`src/rtl/tdm_demux_rx_if.sv`:
```
// rtl/tdm_demux_rx_if.sv - TDM receive lane and published-frame bundle
interface tdm_demux_rx_if #(
    parameter int N_CH = 4,
    parameter int W    = 8,
    parameter int FCW  = 16
);
    localparam int SW = $clog2(N_CH);

    logic [W-1:0]      din;
    logic              din_valid;
    logic              frame_sync;
    logic [N_CH*W-1:0] ch_data;
    logic              frame_valid;
    logic [SW-1:0]     slot_idx;
    logic              locked;
    logic              sync_err;
    logic [FCW-1:0]    frame_cnt;

    // TDM link side: drives the lane, observes the published frame
    modport master (
        output din, din_valid, frame_sync,
        input  ch_data, frame_valid, slot_idx, locked, sync_err, frame_cnt
    );

    // Demultiplexer side
    modport slave (
        input  din, din_valid, frame_sync,
        output ch_data, frame_valid, slot_idx, locked, sync_err, frame_cnt
    );
endinterface

```
`src/rtl/tdm_demux_rx.sv`:
```
// rtl/tdm_demux_rx.sv - receive-side TDM demultiplexer with frame-sync lock
module tdm_demux_rx #(
    parameter int N_CH = 4,
    parameter int W    = 8,
    parameter int FCW  = 16
) (
    input  logic             clk,
    input  logic             rst,
    tdm_demux_rx_if.slave    bus
);
    localparam int SW = $clog2(N_CH);
    localparam logic [SW-1:0] LAST = SW'(N_CH - 1);

    typedef enum logic [0:0] {HUNT, RUN} state_t;

    state_t          state, state_nx;
    logic [SW-1:0]   slot, slot_nx;
    logic            stg_we;
    logic [SW-1:0]   stg_sel;
    logic            publish;
    logic            err_nx;
    logic [W-1:0]    stg [N_CH];
    logic [N_CH*W-1:0] frame_nx;

    // State and slot pointer registers
    always_ff @(posedge clk or posedge rst) begin
        if (rst) begin
            state <= HUNT;
            slot  <= '0;
        end else begin
            state <= state_nx;
            slot  <= slot_nx;
        end
    end

    // Framing decisions: only accepted samples move the FSM or touch staging
    always_comb begin
        state_nx = state;
        slot_nx  = slot;
        stg_we   = 1'b0;
        stg_sel  = slot;
        publish  = 1'b0;
        err_nx   = 1'b0;
        if (bus.din_valid) begin
            case (state)
                HUNT: begin
                    // Unsynced samples are dropped silently while hunting
                    if (bus.frame_sync) begin
                        stg_we   = 1'b1;
                        stg_sel  = '0;
                        slot_nx  = SW'(1);
                        state_nx = RUN;
                    end
                end
                RUN: begin
                    if (bus.frame_sync) begin
                        // Early sync abandons the partial frame but resyncs here
                        err_nx  = (slot != '0);
                        stg_we  = 1'b1;
                        stg_sel = '0;
                        slot_nx = SW'(1);
                    end else if (slot == '0) begin
                        // Expected channel-0 marker missing: lose lock
                        err_nx   = 1'b1;
                        slot_nx  = '0;
                        state_nx = HUNT;
                    end else begin
                        stg_we  = 1'b1;
                        stg_sel = slot;
                        if (slot == LAST) begin
                            publish = 1'b1;
                            slot_nx = '0;
                        end else begin
                            slot_nx = slot + SW'(1);
                        end
                    end
                end
                default: begin
                    state_nx = HUNT;
                    slot_nx  = '0;
                end
            endcase
        end
    end

    // Per-channel staging slots, written only by accepted samples
    always_ff @(posedge clk or posedge rst) begin
        if (rst) begin
            for (int k = 0; k < N_CH; k++) begin
                stg[k] <= '0;
            end
        end else if (stg_we) begin
            stg[stg_sel] <= bus.din;
        end
    end

    // Frame image at publish time; the last channel bypasses staging
    always_comb begin
        frame_nx = '0;
        for (int k = 0; k < N_CH - 1; k++) begin
            frame_nx[k*W +: W] = stg[k];
        end
        frame_nx[(N_CH-1)*W +: W] = bus.din;
    end

    // Published frame, pulses and frame counter
    always_ff @(posedge clk or posedge rst) begin
        if (rst) begin
            bus.ch_data     <= '0;
            bus.frame_valid <= 1'b0;
            bus.sync_err    <= 1'b0;
            bus.frame_cnt   <= '0;
        end else begin
            bus.frame_valid <= publish;
            bus.sync_err    <= err_nx;
            if (publish) begin
                bus.ch_data   <= frame_nx;
                bus.frame_cnt <= bus.frame_cnt + FCW'(1);
            end
        end
    end

    assign bus.slot_idx = slot;
    assign bus.locked   = (state == RUN);

endmodule

```
`src/flat_wrapper.sv`:
```
// flat-port wrapper written by rule: the top's interface ports become plain ports
module tdm_demux_rx_flat 
#(
    parameter int N_CH = 4,
    parameter int W    = 8,
    parameter int FCW  = 16
)
  (clk, rst, bus_din, bus_din_valid, bus_frame_sync, bus_ch_data, bus_frame_valid, bus_slot_idx, bus_locked, bus_sync_err, bus_frame_cnt);
  tdm_demux_rx_if #(.N_CH(N_CH), .W(W), .FCW(FCW)) bus_i ();
  input  logic clk;
  input  logic rst;
  input wire logic [$bits(bus_i.din)-1:0] bus_din;
  input wire logic [$bits(bus_i.din_valid)-1:0] bus_din_valid;
  input wire logic [$bits(bus_i.frame_sync)-1:0] bus_frame_sync;
  output wire logic [$bits(bus_i.ch_data)-1:0] bus_ch_data;
  output wire logic [$bits(bus_i.frame_valid)-1:0] bus_frame_valid;
  output wire logic [$bits(bus_i.slot_idx)-1:0] bus_slot_idx;
  output wire logic [$bits(bus_i.locked)-1:0] bus_locked;
  output wire logic [$bits(bus_i.sync_err)-1:0] bus_sync_err;
  output wire logic [$bits(bus_i.frame_cnt)-1:0] bus_frame_cnt;
  assign bus_i.din = bus_din;
  assign bus_i.din_valid = bus_din_valid;
  assign bus_i.frame_sync = bus_frame_sync;
  assign bus_ch_data = bus_i.ch_data;
  assign bus_frame_valid = bus_i.frame_valid;
  assign bus_slot_idx = bus_i.slot_idx;
  assign bus_locked = bus_i.locked;
  assign bus_sync_err = bus_i.sync_err;
  assign bus_frame_cnt = bus_i.frame_cnt;
  tdm_demux_rx #(.N_CH(N_CH), .W(W), .FCW(FCW)) u_core (.clk(clk), .rst(rst), .bus(bus_i));
endmodule
```
`config.mk`:
```
export PLATFORM = asap7
export DESIGN_NAME = tdm_demux_rx_flat
export DESIGN_NICKNAME = d
export VERILOG_FILES = /design/src/rtl/tdm_demux_rx_if.sv /design/src/rtl/tdm_demux_rx.sv /design/src/flat_wrapper.sv
export SDC_FILE = /design/constraint.sdc
export NUM_CORES = 1
export LEC_CHECK = 0
export ABC_AREA = 0
export BUFFER_PORTS_ARGS = -buffer_cell BUFx3_ASAP7_75t_R
export CAP_MARGIN = 0
export CORE_MARGIN = 2
export CORE_UTILIZATION = 36
export CORNER = TC
export CTS_CLUSTER_DIAMETER = 8
export DETAILED_ROUTE_END_ITERATION = 12
export GPL_TIMING_DRIVEN = 0
export PLACE_DENSITY = 0.63
export SLEW_MARGIN = 20
export SYNTH_ARGS = -nofsm -noshare
export SYNTH_HDL_FRONTEND = slang
export SYNTH_SLANG_ARGS = --single-unit
export TNS_END_PERCENT = 30
```
`constraint.sdc`:
```
# times in ps, capacitances in fF
create_clock -name clk -period 380 [get_ports clk]
set_clock_uncertainty 20 [all_clocks]
set_input_delay 76 -clock clk [delete_from_list [all_inputs] [get_ports clk]]
set_output_delay 76 -clock clk [all_outputs]
set_load 1 [all_outputs]
```
---- Yosys cells after proc, flatten, opt, wreduce, memory -nomap -nowiden ----
Cells that the tools add are included.
word-level totals
  logic and storage cells ................. 46
  bits in registers ....................... 85
  input bits .............................. 12
  output and inout port bits .............. 53
cells by class
  reductions and logical operators ........ 4
  magnitude comparators ................... 2
  add/subtract/negate cells ............... 2
  equality and inequality tests ........... 2
  muxes and demuxes ....................... 24
  bitwise gates (word level) .............. 2
operator list
  operator                                                                       number
  32-bit bitwise mux                                                             1
  16-bit by 1-bit adder with 16-bit output (second input constant)               1
  8-bit demux with 2-bit select                                                  1
  1-bit two-way mux                                                              13
  2-bit two-way mux                                                              6
  8-bit two-way mux                                                              1
  2-bit case mux with 2 select lines                                             1
  3-bit >= comparator (second input constant)                                    1
  3-bit by 1-bit less-than comparator with 1-bit output (second input constant)  1
  2-bit inverter with 3-bit output                                               1
  2-bit by 1-bit adder with 2-bit output (second input constant)                 1
  2-bit == test (second input constant)                                          1
  2-bit logical NOT                                                              1
  2-bit != test (second input constant)                                          1
  1-bit case mux with 2 select lines                                             1
  2-bit AND reduction                                                            1
  2-bit nonzero test                                                             1
  1-bit logical AND                                                              1
  1-bit inverter                                                                 1

---- Depth between registers and ports, before layout ----
Gate-level depths: netlist of run 1.
  word-level depth ........................ 8
  mapped depth ............................ 7

---- Worst setup path before layout of run 1 ----
OpenSTA, ideal clock, no wires.
  path kind ............................... input to register
  start point ............................. input port bus_frame_sync
  end point ............................... register, netlist name u_core.bus.frame_cnt[6]
  path slack .............................. 95.7 ps
  buffers on the path ..................... 2
  arrival time ............................ 239.1 ps
  cell stages on the path ................. 5
  path through ............................ BUFx6f OR5x2 BUFx6f OR4x1 XNOR2x1
on the way
  longest elaborated chain between the ends .. 3
ends and longest elaborated chain
  element            RTL line            RTL
  start, declared    flat_wrapper.sv:14  input wire logic [$bits(bus_i.frame_sync)-1:0] bus_frame_sync;
  1-bit two-way mux  tdm_demux_rx.sv:56  if (bus.frame_sync) begin
  1-bit two-way mux  tdm_demux_rx.sv:45  case (state)
  1-bit two-way mux  tdm_demux_rx.sv:44  if (bus.din_valid) begin
No other way between the ends.
A chain may end at the register's enable or synchronous reset.

---- Worst setup path in the final report of run 1 ----
  start point ............................. register u_core.slot[1] (netlist: u_core.bus.slot_idx[1])
  end point ............................... output port bus_slot_idx[1]
RTL lines
  element                 RTL line            RTL
  start, declared         tdm_demux_rx.sv:17  logic [SW-1:0] slot, slot_nx;
  start signal, assigned  tdm_demux_rx.sv:32  slot <= slot_nx;
  end, declared           flat_wrapper.sv:17  output wire logic [$bits(bus_i.slot_idx)-1:0] bus_slot_idx;
No word-level cell between the ends.

==> results of run 1 <==
==> worst max-delay path, delay by kind of cell, from the launching register on <==
kind | cells | cell delay (ps)
flip-flops | 1 | 85
buffers and inverters | 2 | 56
==> power breakdown <==
group / leakage [nW] / total, mW / internal [mW] / switching (mW)
sequential: 14.1 / 0.405 / 0.356 / 0.0491
combinational: 29.8 / 0.325 / 0.192 / 0.134
clock: 2.35 / 0.166 / 0.0800 / 0.0862
==> kinds of logic (layout without fill, tap and decap cells) <==
group / Yosys count / after routing / share of synthesized area [%]
compound gates: 63 / 63 / 12.6
xor+xnor: 16 / 16 / 5.11
buf+inv: 73 / 154 / 8.38
flops: 77 / 77 / 57.5
other cells: 1 / 77 / 0.0861
simple gates: 89 / 89 / 16.3
==> cells in the final DEF (no fill, tap or decap) <==
master / synthesis / routed
XNOR2x2: 14 / 14
BUFx2: 4 / 5
INVx1: 52 / 51
AND4x1: 1 / 1
TIEHIx1: 1 / 77
OR5x2: 1 / 1
OR2x2: 9 / 9
INVx3: 0 / 3
AOI21x1: 1 / 1
BUFx6f: 6 / 6
XNOR2x1: 2 / 2
BUFx4: 0 / 9
DFFASRHQNx1: 77 / 77
AO21x1: 4 / 4
NAND2x1: 52 / 52
AND5x1: 2 / 2
BUFx3: 6 / 68
INVx2: 5 / 5
AND5x2: 1 / 1
BUFx10: 0 / 3
AND3x1: 5 / 5
NOR2x1: 5 / 5
OR5x1: 3 / 3
OA21x2: 57 / 57
INVx4: 0 / 2
OR4x1: 7 / 7
OAI21x1: 1 / 1
BUFx16f: 0 / 2
OR3x1: 3 / 3
==> metrics by stage <==
stage / std cells / hold WS [ps] / setup slack (ps) / util (%)
2_1_floorplan: 395 / 50.5 / 83.7 / -
3_3_place_gp: 543 / 52.3 / 10.0 / 45.4
3_5_place_dp: 545 / 52.3 / 79.6 / 45.9
4_1_cts: 562 / 4.41 / 76.9 / 47.3
5_1_grt: 562 / 0.862 / 65.4 / 47.3
6_report: 562 / 6.10 / 77.4 / 47.3
==> how the worst max path moves through the flow <==
| stage | end | depth (start not counted) | slack, ps |
|---|---|---|---|
| after floorplan | u_core.bus.ch_data[0] | 1 | 84 |
| after CTS | bus_slot_idx[1] | 2 | 77 |
| after global placement | u_core.bus.ch_data[11] | 2 | 10 |
| final | bus_slot_idx[1] | 2 | 77 |
| after global routing | bus_slot_idx[1] | 2 | 65 |
| after detailed placement | u_core.bus.ch_data[21] | 6 | 80 |
==> cell type report <==
class / count / area (µm²) / share of cell area (%)
clock buffer: 12 / 1.53 / 2.37
buffer: 16 / 1.69 / 2.62
sequential: 77 / 29.2 / 45.2
timing repair buffer: 65 / 6.14 / 9.50
clock inverter: 4 / 0.321 / 0.496
tap: 86 / 2.51 / 3.88
multi-input combinational: 168 / 17.3 / 26.8
inverter: 57 / 2.60 / 4.02
tie: 77 / 3.37 / 5.21
==> what timing repair did <==
action                    in CTS  in global routing
gates resized for setup        0                  0
hold buffers                   1                  0
hold endpoints to repair      13                  0
==> synth_stat cells <==
cell type and number:
AND3x1 5, AND4x1 1, AND5x1 2, AND5x2 1, AO21x1 4, AOI21x1 1, BUFx2 4, BUFx3 6
BUFx6f 6, DFFASRHQNx1 77, INVx1 52, INVx2 5, NAND2x1 52, NOR2x1 5, OA21x2 57, OAI21x1 1
OR2x2 9, OR3x1 3, OR4x1 7, OR5x1 3, OR5x2 1, TIEHIx1 1, XNOR2x1 2, XNOR2x2 14
==> metal layers <==
metal	wire, µm	vias to the layer above	GRT usage, %
M1	-	1217	-
M2	382	1814	11.1
M3	466	187	9.41
M4	130	44	3.27
M5	39	0	1.68
M6	0	0	0
M7	0	-	0
==> sequential cells by signal, summed over array words and instances (netlist names) <==
register,count
u_core.bus.locked,1
u_core.bus.sync_err,1
u_core.bus.frame_cnt,16
u_core.bus.ch_data,32
u_core.bus.slot_idx,2
u_core.frame_nx,24
u_core.bus.frame_valid,1
==> impl_metrics.py, run 1 <==
metrics = {
    "worst_hold_path": {
        "hold_depth": 2,
        "hp-class": "input pin to flop",
        "whs_endpoint": "u_core.bus.sync_err",
        "hp-start": "bus_din_valid",
    },
    "synthesis": {
        "synth-seq-cells": 77,
        "synth_cells": 319,
        "synth_area_leaders": "DFFASRHQNx1, OA21x2, NAND2x1",
        "syn_avg_cell_area_um2": 0.159,
        "yosys_warnings": 1,
        "yosysTopAreaCell": "DFFASRHQNx1",
        "synth.distinct_cells": 24,
        "yosys.area.top_type_share_pct": 57.5,
        "synth-seq-area-share_pct": 57.5,
        "synthesis.area_um2": 50.8,
    },
    "timing": {
        "rsz0062_at_grt": "no",
        "setup_viol": 0,
        "slew_viol_final": 0,
        "worst_pin_slew_ps": 92.2,
        "finalHoldViolCount": 0,
        "min_period_over_period_pct": 79.6,
        "final.min_clock_period_ps": 303,
        "relSlewSlack_pct": 71.2,
        "fin_tns_setup_ps": 0,
        "fmax_ghz": 3.31,
    },
    "global_route": {
        "grt_pass1_vias": 3039,
        "grt_max_degree": 37,
        "grt_overflow": 0,
        "grt_first_pass_wirelength_mm": 1.61,
        "grt_usage_pct": 5.15,
    },
    "detailed_routing": {
        "drc_errors": 0,
        "viasPerCell": 5.80,
        "vias": 3262,
        "routed_wl_mm": 1.02,
        "drt_iter0_markers": 101,
        "first_pass_iters": 3,
        "routedWlPerCell_um": 1.81,
        "ant_nets": 0,
    },
    "cells_and_area": {
        "fillers": 710,
        "final_cell_area_um2": 64.6,
        "antenna_cells": 0,
        "drive_gt1_share_pct": 38.9,
        "final_net_count": 483,
        "syn_to_final_growth_pct": 27.3,
    },
    "critical_path": {
        "crit_chain": "INVx1, BUFx3",
        "setup.worst_path.start_class": "flop",
        "startpoint": "u_core.bus.slot_idx[1]",
        "crit_slowest_cell": "DFFASRHQNx1",
        "regToRegSetupSlack_ps": 81,
        "worst-endpoint-required_ps": 284,
        "worstReg2RegEnd": "u_core.frame_nx[9]",
        "r2r_cells": 6,
        "cp.arrival_ps": 207,
        "critPathMaxFanout": 7,
        "end_kind": "primary output",
        "cp_slowest_stage_delay_ps": 85,
        "rr_startpoint": "u_core.bus.slot_idx[1]",
        "worst-setup-path-type": "flop to primary output",
    },
    "power": {
        "leakage_nw": 46.2,
        "power_density_nw_per_um2": 13900,
        "finalPower_uw": 897,
        "peakVddDrop_mv": 3.47,
    },
    "flow_run": {
        "cap_violations": 0,
    },
    "clock_network": {
        "numCtsBuffers": 9,
        "cts_root_buffer": "BUFx4",
        "cts_htree_levels": 3,
        "clk_pin_slew_worst_paths_ps": 23,
        "clock_sinks": 77,
        "clk_latency_ps": 65,
        "post_cts.repair.setup_buffers": 0,
        "cts_tree": "done",
        "cts_max_path_buffers": 2,
    },
    "die": {
        "row_count": 43,
        "boundaryPins": 65,
        "die_h_um": 15.9,
        "dieArea_um2": 252,
        "dieWidth_um": 15.9,
        "core_um2": 137,
        "initial_core_util_pct": 37.2,
    },
    "run_status": {
        "status": "finished, final reports clean",
    },
    "place": {
        "dp_hpwl_um": 760,
        "gp_congestion": 0.547,
        "place_area_um2": 62.7,
        "port_buffers": 62,
    },
}
Power figures use the tool's default switching activity.
==> inputs of run 2 (changes only) <==
PLACE_DENSITY = 0.65   (was 0.63)
clock period = 260 ps   (was 380 ps; I/O delays follow)
==> impl_metrics.py, run 2 (same netlist as run 1, synthesis figures left out) <==
metrics = {
    "place": {
        "gp_congestion": 0.549,
        "port_buffers": 62,
        "dp_hpwl_um": 763,
        "dp.cells": 545,
    },
    "critical_path": {
        "cp.arrival_ps": 297,
        "worst-setup-path-type": "flop to flop",
        "end_kind": "flop",
        "critPathMaxFanout": 5,
        "worst-endpoint-required_ps": 287,
        "setup.worst_path.start_class": "flop",
    },
    "power": {
        "leakage_nw": 55.2,
        "power_density_nw_per_um2": 19600,
        "p_int_uw": 949,
        "seq_power_share_pct": 43.7,
        "pwr-share-clk_pct": 17.7,
        "peakVddDrop_mv": 6.61,
        "switching_share_pct": 30.0,
        "comb_power_share_pct": 38.6,
        "power.net_switching_uw": 406,
    },
    "cells_and_area": {
        "fillers": 685,
        "antenna_cells": 0,
        "final_net_count": 509,
        "regMostFlops": "u_core.bus.ch_data",
        "layout_common_cells": "DFFASRHQNx1, TIEHIx1, BUFx3",
        "regArea_um2": 29.2,
        "layoutNonFillerInstCount": 588,
        "largest_reg_flops": 32,
        "syn_to_final_growth_pct": 36.2,
        "multi_input_area_um2": 17.9,
        "drive_gt1_share_pct": 44.2,
    },
    "detailed_routing": {
        "dr_wl_m3_um": 523,
        "first_pass_iters": 3,
        "routedWlPerCell_um": 1.80,
        "ant_nets": 0,
        "drt_iter0_markers": 81,
        "drc_errors": 0,
        "m4WireLength_um": 99,
        "highest_layer": "M5",
        "routed_wl_mm": 1.06,
        "wirelength_m2_um": 393,
        "vias": 3396,
        "viasPerCell": 5.78,
    },
    "die": {
        "row_count": 43,
        "dieArea_um2": 252,
        "dieWidth_um": 15.9,
        "initial_core_util_pct": 37.2,
        "core_um2": 137,
        "die_h_um": 15.9,
        "boundaryPins": 65,
    },
    "timing": {
        "final.min_clock_period_ps": 271,
        "fin_ws_ps": -10.6,
        "fmax_ghz": 3.70,
        "timing.hold.ws_ps": 4.00,
        "min_period_over_period_pct": 104,
        "relSlewSlack_pct": 70.5,
        "worst_pin_slew_ps": 94.5,
        "finalHoldViolCount": 0,
        "rsz0062_at_grt": "yes",
        "slew_viol_final": 0,
        "setup_viol": 29,
        "fin_tns_setup_ps": -74.3,
    },
    "worst_hold_path": {
        "hp-class": "input pin to async pin",
    },
    "run_status": {
        "status": "finished with violations",
        "violations": "negative setup slack",
    },
    "clock_network": {
        "clock_sinks": 77,
        "cts_max_path_buffers": 2,
        "cts_htree_levels": 3,
        "numCtsBuffers": 9,
        "clk_pin_slew_worst_paths_ps": 25,
        "clk_latency_ps": 65,
        "cts_root_buffer": "BUFx4",
        "cts_tree": "done",
    },
    "global_route": {
        "grt_first_pass_wirelength_mm": 1.66,
        "grt_max_degree": 35,
        "grt_usage_pct": 5.26,
        "grt_overflow": 0,
        "grt_pass1_vias": 3181,
    },
    "flow_run": {
        "cap_violations": 0,
    },
}
run 2: cell types whose count changed in the layout (fill, tap and decap cells not counted), sizes merged:
cell	before	now
BUF	93	119
run 2: power by group through the flow:
stage | Combinational [mW] | Clock [mW] | Sequential, mW
global placement | 0.478 | 0 | 0.605
CTS | 0.511 | 0.243 | 0.591
floorplan | 0.304 | 0 | 0.597
global route | 0.556 | 0.255 | 0.600
finish | 0.523 | 0.240 | 0.592
detailed placement | 0.484 | 0 | 0.604
run 2: path summary, 6_finish.rpt:
kind / from / to / slack (ps) / depth (start not counted)
hold / removal: rst / u_core.bus.frame_cnt[9] / 4 / 4
max in group asynchronous: rst / u_core.bus.ch_data[23] / 119 / 6
hold reg to reg: u_core.frame_nx[4] / u_core.bus.ch_data[4] / 50 / 2
min in group clk: bus_frame_sync / u_core.bus.slot_idx[0] / 4 / 3
setup reg to reg: u_core.bus.slot_idx[1] / u_core.bus.frame_cnt[5] / -11 / 4
setup / recovery: u_core.bus.slot_idx[1] / u_core.bus.frame_cnt[5] / -11 / 4
run 2: timing repair:
item / CTS / global route
hold endpoints to repair: 41 / 0
pin swaps: 9 / 5
cloned: 0 / 1
resized for setup: 12 / 27
setup buffers: 8 / 7
hold buffers: 12 / 0
endpoints found under the setup margin: 53 / 59
run 2: critical path, stage by stage, from the launching register on:
cell         delay [ps]
DFFASRHQNx1          70
OR5x2                72
BUFx3                27
OR4x1                33
XNOR2x2              30
run 2: layout make-up:
cell class	instances	area share, %
tap	86	3.63
buffer	15	4.07
multi-input combinational	168	25.9
clock buffer	12	2.17
clock inverter	4	0.485
timing repair buffer	92	12.6
sequential	77	42.2
inverter	57	4.01
tie	77	4.87
run 2: per-layer routing:
metal	up-vias	global-route usage, %
M7	-	0
M4	44	2.67
M3	155	10.5
M5	0	1.71
M1	1270	-
M2	1927	10.9
M6	0	0
run 2: per-stage QoR:
stage / cell area, µm² / total power, mW / util (%) / worst slack [ps]
after floorplan: 54.3 / 0.901 / - / -14.0
after global placement: 62.3 / 1.08 / 45.6 / -32.1
after detailed placement: 62.9 / 1.09 / 46.0 / -33.3
after CTS: 67.1 / 1.35 / 49.1 / -16.5
after global routing: 69.2 / 1.41 / 50.6 / -15.1
final: 69.2 / 1.36 / 50.6 / -10.6
==> inputs of run 3 (changes only) <==
SETUP_SLACK_MARGIN = 30.0   (was unset)
==> impl_metrics.py, run 3 (same netlist as run 1, synthesis figures left out) <==
metrics = {
    "run_status": {
        "status": "finished with violations",
        "violations": "negative setup slack",
    },
    "die": {
        "core_um2": 137,
        "dieArea_um2": 252,
        "initial_core_util_pct": 37.2,
        "dieWidth_um": 15.9,
        "boundaryPins": 65,
        "die_h_um": 15.9,
        "row_count": 43,
    },
    "place": {
        "gp_congestion": 0.565,
        "port_buffers": 62,
        "dpl_worst_slack_ps": -36.9,
        "dp_hpwl_um": 774,
    },
    "clock_network": {
        "cts_max_path_buffers": 2,
        "cts_htree_levels": 3,
        "cts_root_buffer": "BUFx4",
        "clk_latency_ps": 64,
        "clock_sinks": 77,
        "numCtsBuffers": 9,
        "clk_pin_slew_worst_paths_ps": 25,
        "cts_tree": "done",
    },
    "critical_path": {
        "r2r_cells": 5,
        "cp_slowest_stage_delay_ps": 64,
        "critical_path.top_delay_family": "simple AND/OR/NAND/NOR gates",
        "cp-endpoint": "u_core.bus.frame_cnt[3]",
        "regToRegSetupSlack_ps": -16,
        "crit_chain": "BUFx3, OR5x2, BUFx3, OR4x1, XNOR2x2",
        "critPathMaxFanout": 5,
        "setup.worst_path.start_class": "flop",
        "worstReg2RegEnd": "u_core.bus.frame_cnt[3]",
        "startpoint": "u_core.bus.locked",
        "cp.arrival_ps": 303,
        "cp.depth": 5,
        "worst-setup-path-type": "flop to flop",
        "crit_slowest_cell": "OR5x2",
        "end_kind": "flop",
        "worst-endpoint-required_ps": 287,
        "crit_buf_inv": 2,
        "cp_common_cell": "BUFx3",
        "rr_startpoint": "u_core.bus.locked",
    },
    "timing": {
        "slew_viol_final": 0,
        "setup_viol": 49,
        "rsz0062_at_grt": "yes",
        "fmax_ghz": 3.62,
        "timing.hold.ws_ps": 4.17,
        "fin_ws_ps": -16.4,
        "fin_tns_setup_ps": -527,
        "worst_pin_slew_ps": 95.6,
        "min_period_over_period_pct": 106,
        "final.min_clock_period_ps": 276,
        "relSlewSlack_pct": 70.1,
        "finalHoldViolCount": 0,
    },
    "power": {
        "finalPower_mw": 1.33,
        "power_density_nw_per_um2": 19500,
        "leakage_nw": 53.1,
        "peakVddDrop_mv": 6.10,
    },
    "cells_and_area": {
        "largest_reg_flops": 32,
        "final_net_count": 511,
        "drive_gt1_share_pct": 44.5,
        "syn_to_final_growth_pct": 34.8,
        "layout_common_cells": "BUFx3, DFFASRHQNx1, TIEHIx1",
        "antenna_cells": 0,
        "mostFrequentLayoutCell": "BUFx3",
        "fillers": 694,
        "regMostFlops": "u_core.bus.ch_data",
    },
    "detailed_routing": {
        "drc_errors": 0,
        "vias": 3410,
        "routedWlPerCell_um": 1.82,
        "first_pass_iters": 2,
        "viasPerCell": 5.79,
        "routed_wl_mm": 1.07,
        "drt_iter0_markers": 113,
        "ant_nets": 0,
    },
    "global_route": {
        "grt_usage_pct": 5.39,
        "grt_overflow": 0,
        "grt_max_degree": 30,
        "grt_first_pass_wirelength_mm": 1.70,
        "grt_pass1_vias": 3207,
    },
    "flow_run": {
        "cap_violations": 0,
    },
    "worst_hold_path": {
        "hp-class": "input pin to flop",
    },
}
run 3: cell count changes in the layout (fill, tap and decap cells not counted), moves of 2 or more:
cell	change
BUFx6f	-5
BUFx3	+8
INVx2	+3
INVx4	-2
BUFx12f	-2
run 3: tightest hold or removal path, stage by stage:
cell and delay (ps):
BUFx6f 15, AO21x1 14, AO21x1 17, NAND2x1 7
run 3: final cells by class:
class	count	area, µm²	area share (%)
buffer	16	2.52	3.68
clock buffer	12	1.37	2.00
clock inverter	3	0.233	0.341
inverter	57	2.73	3.98
multi-input combinational	168	17.9	26.2
sequential	77	29.2	42.6
tap	86	2.51	3.66
tie	77	3.37	4.92
timing repair buffer	93	8.60	12.6
run 3: where the power goes:
part | total (mW) | switching, mW | internal, mW
Combinational | 0.522 | 0.212 | 0.310
Sequential | 0.591 | 0.0699 | 0.521
Clock | 0.219 | 0.119 | 0.0997
run 3: routing by layer:
metal  wire length, µm  global-route usage, %
M2                 407                   11.5
M3                 512                   10.3
M4                 102                   2.92
M5                  51                   1.83
M6                   0                      0
M7                   0                      0
run 3: worst min path at each step:
stage / startpoint / end / slack (ps) / cells past startpoint
5_1_grt: bus_frame_sync / u_core.bus.slot_idx[0] / 1 / 3
2_1_floorplan: bus_din[0] / u_core.frame_nx[0] / 43 / 1
3_3_place_gp: u_core.frame_nx[23] / u_core.frame_nx[23] / 52 / 2
4_1_cts: bus_din_valid / u_core.bus.sync_err / -0.5 / 3
6_report: bus_frame_sync / u_core.bus.slot_idx[1] / 4 / 4
3_5_place_dp: rst / u_core.bus.ch_data[16] / 51 / 2
run 3: timing repair:
action	4_1_cts	5_1_grt
setup buffers	11	6
endpoints found under the setup margin	102	119
pin swaps	16	4
gates resized for setup	14	5
hold buffers	11	1
hold endpoints to repair	50	1
run 3: per-stage QoR:
step	std cells	util, %	cell area (µm²)
6_report	589	50.1	68.5
5_1_grt	589	50.1	68.5
4_1_cts	582	49.4	67.5
3_5_place_dp	545	46.3	63.3
3_3_place_gp	543	45.9	62.7
2_1_floorplan	395	-	54.7
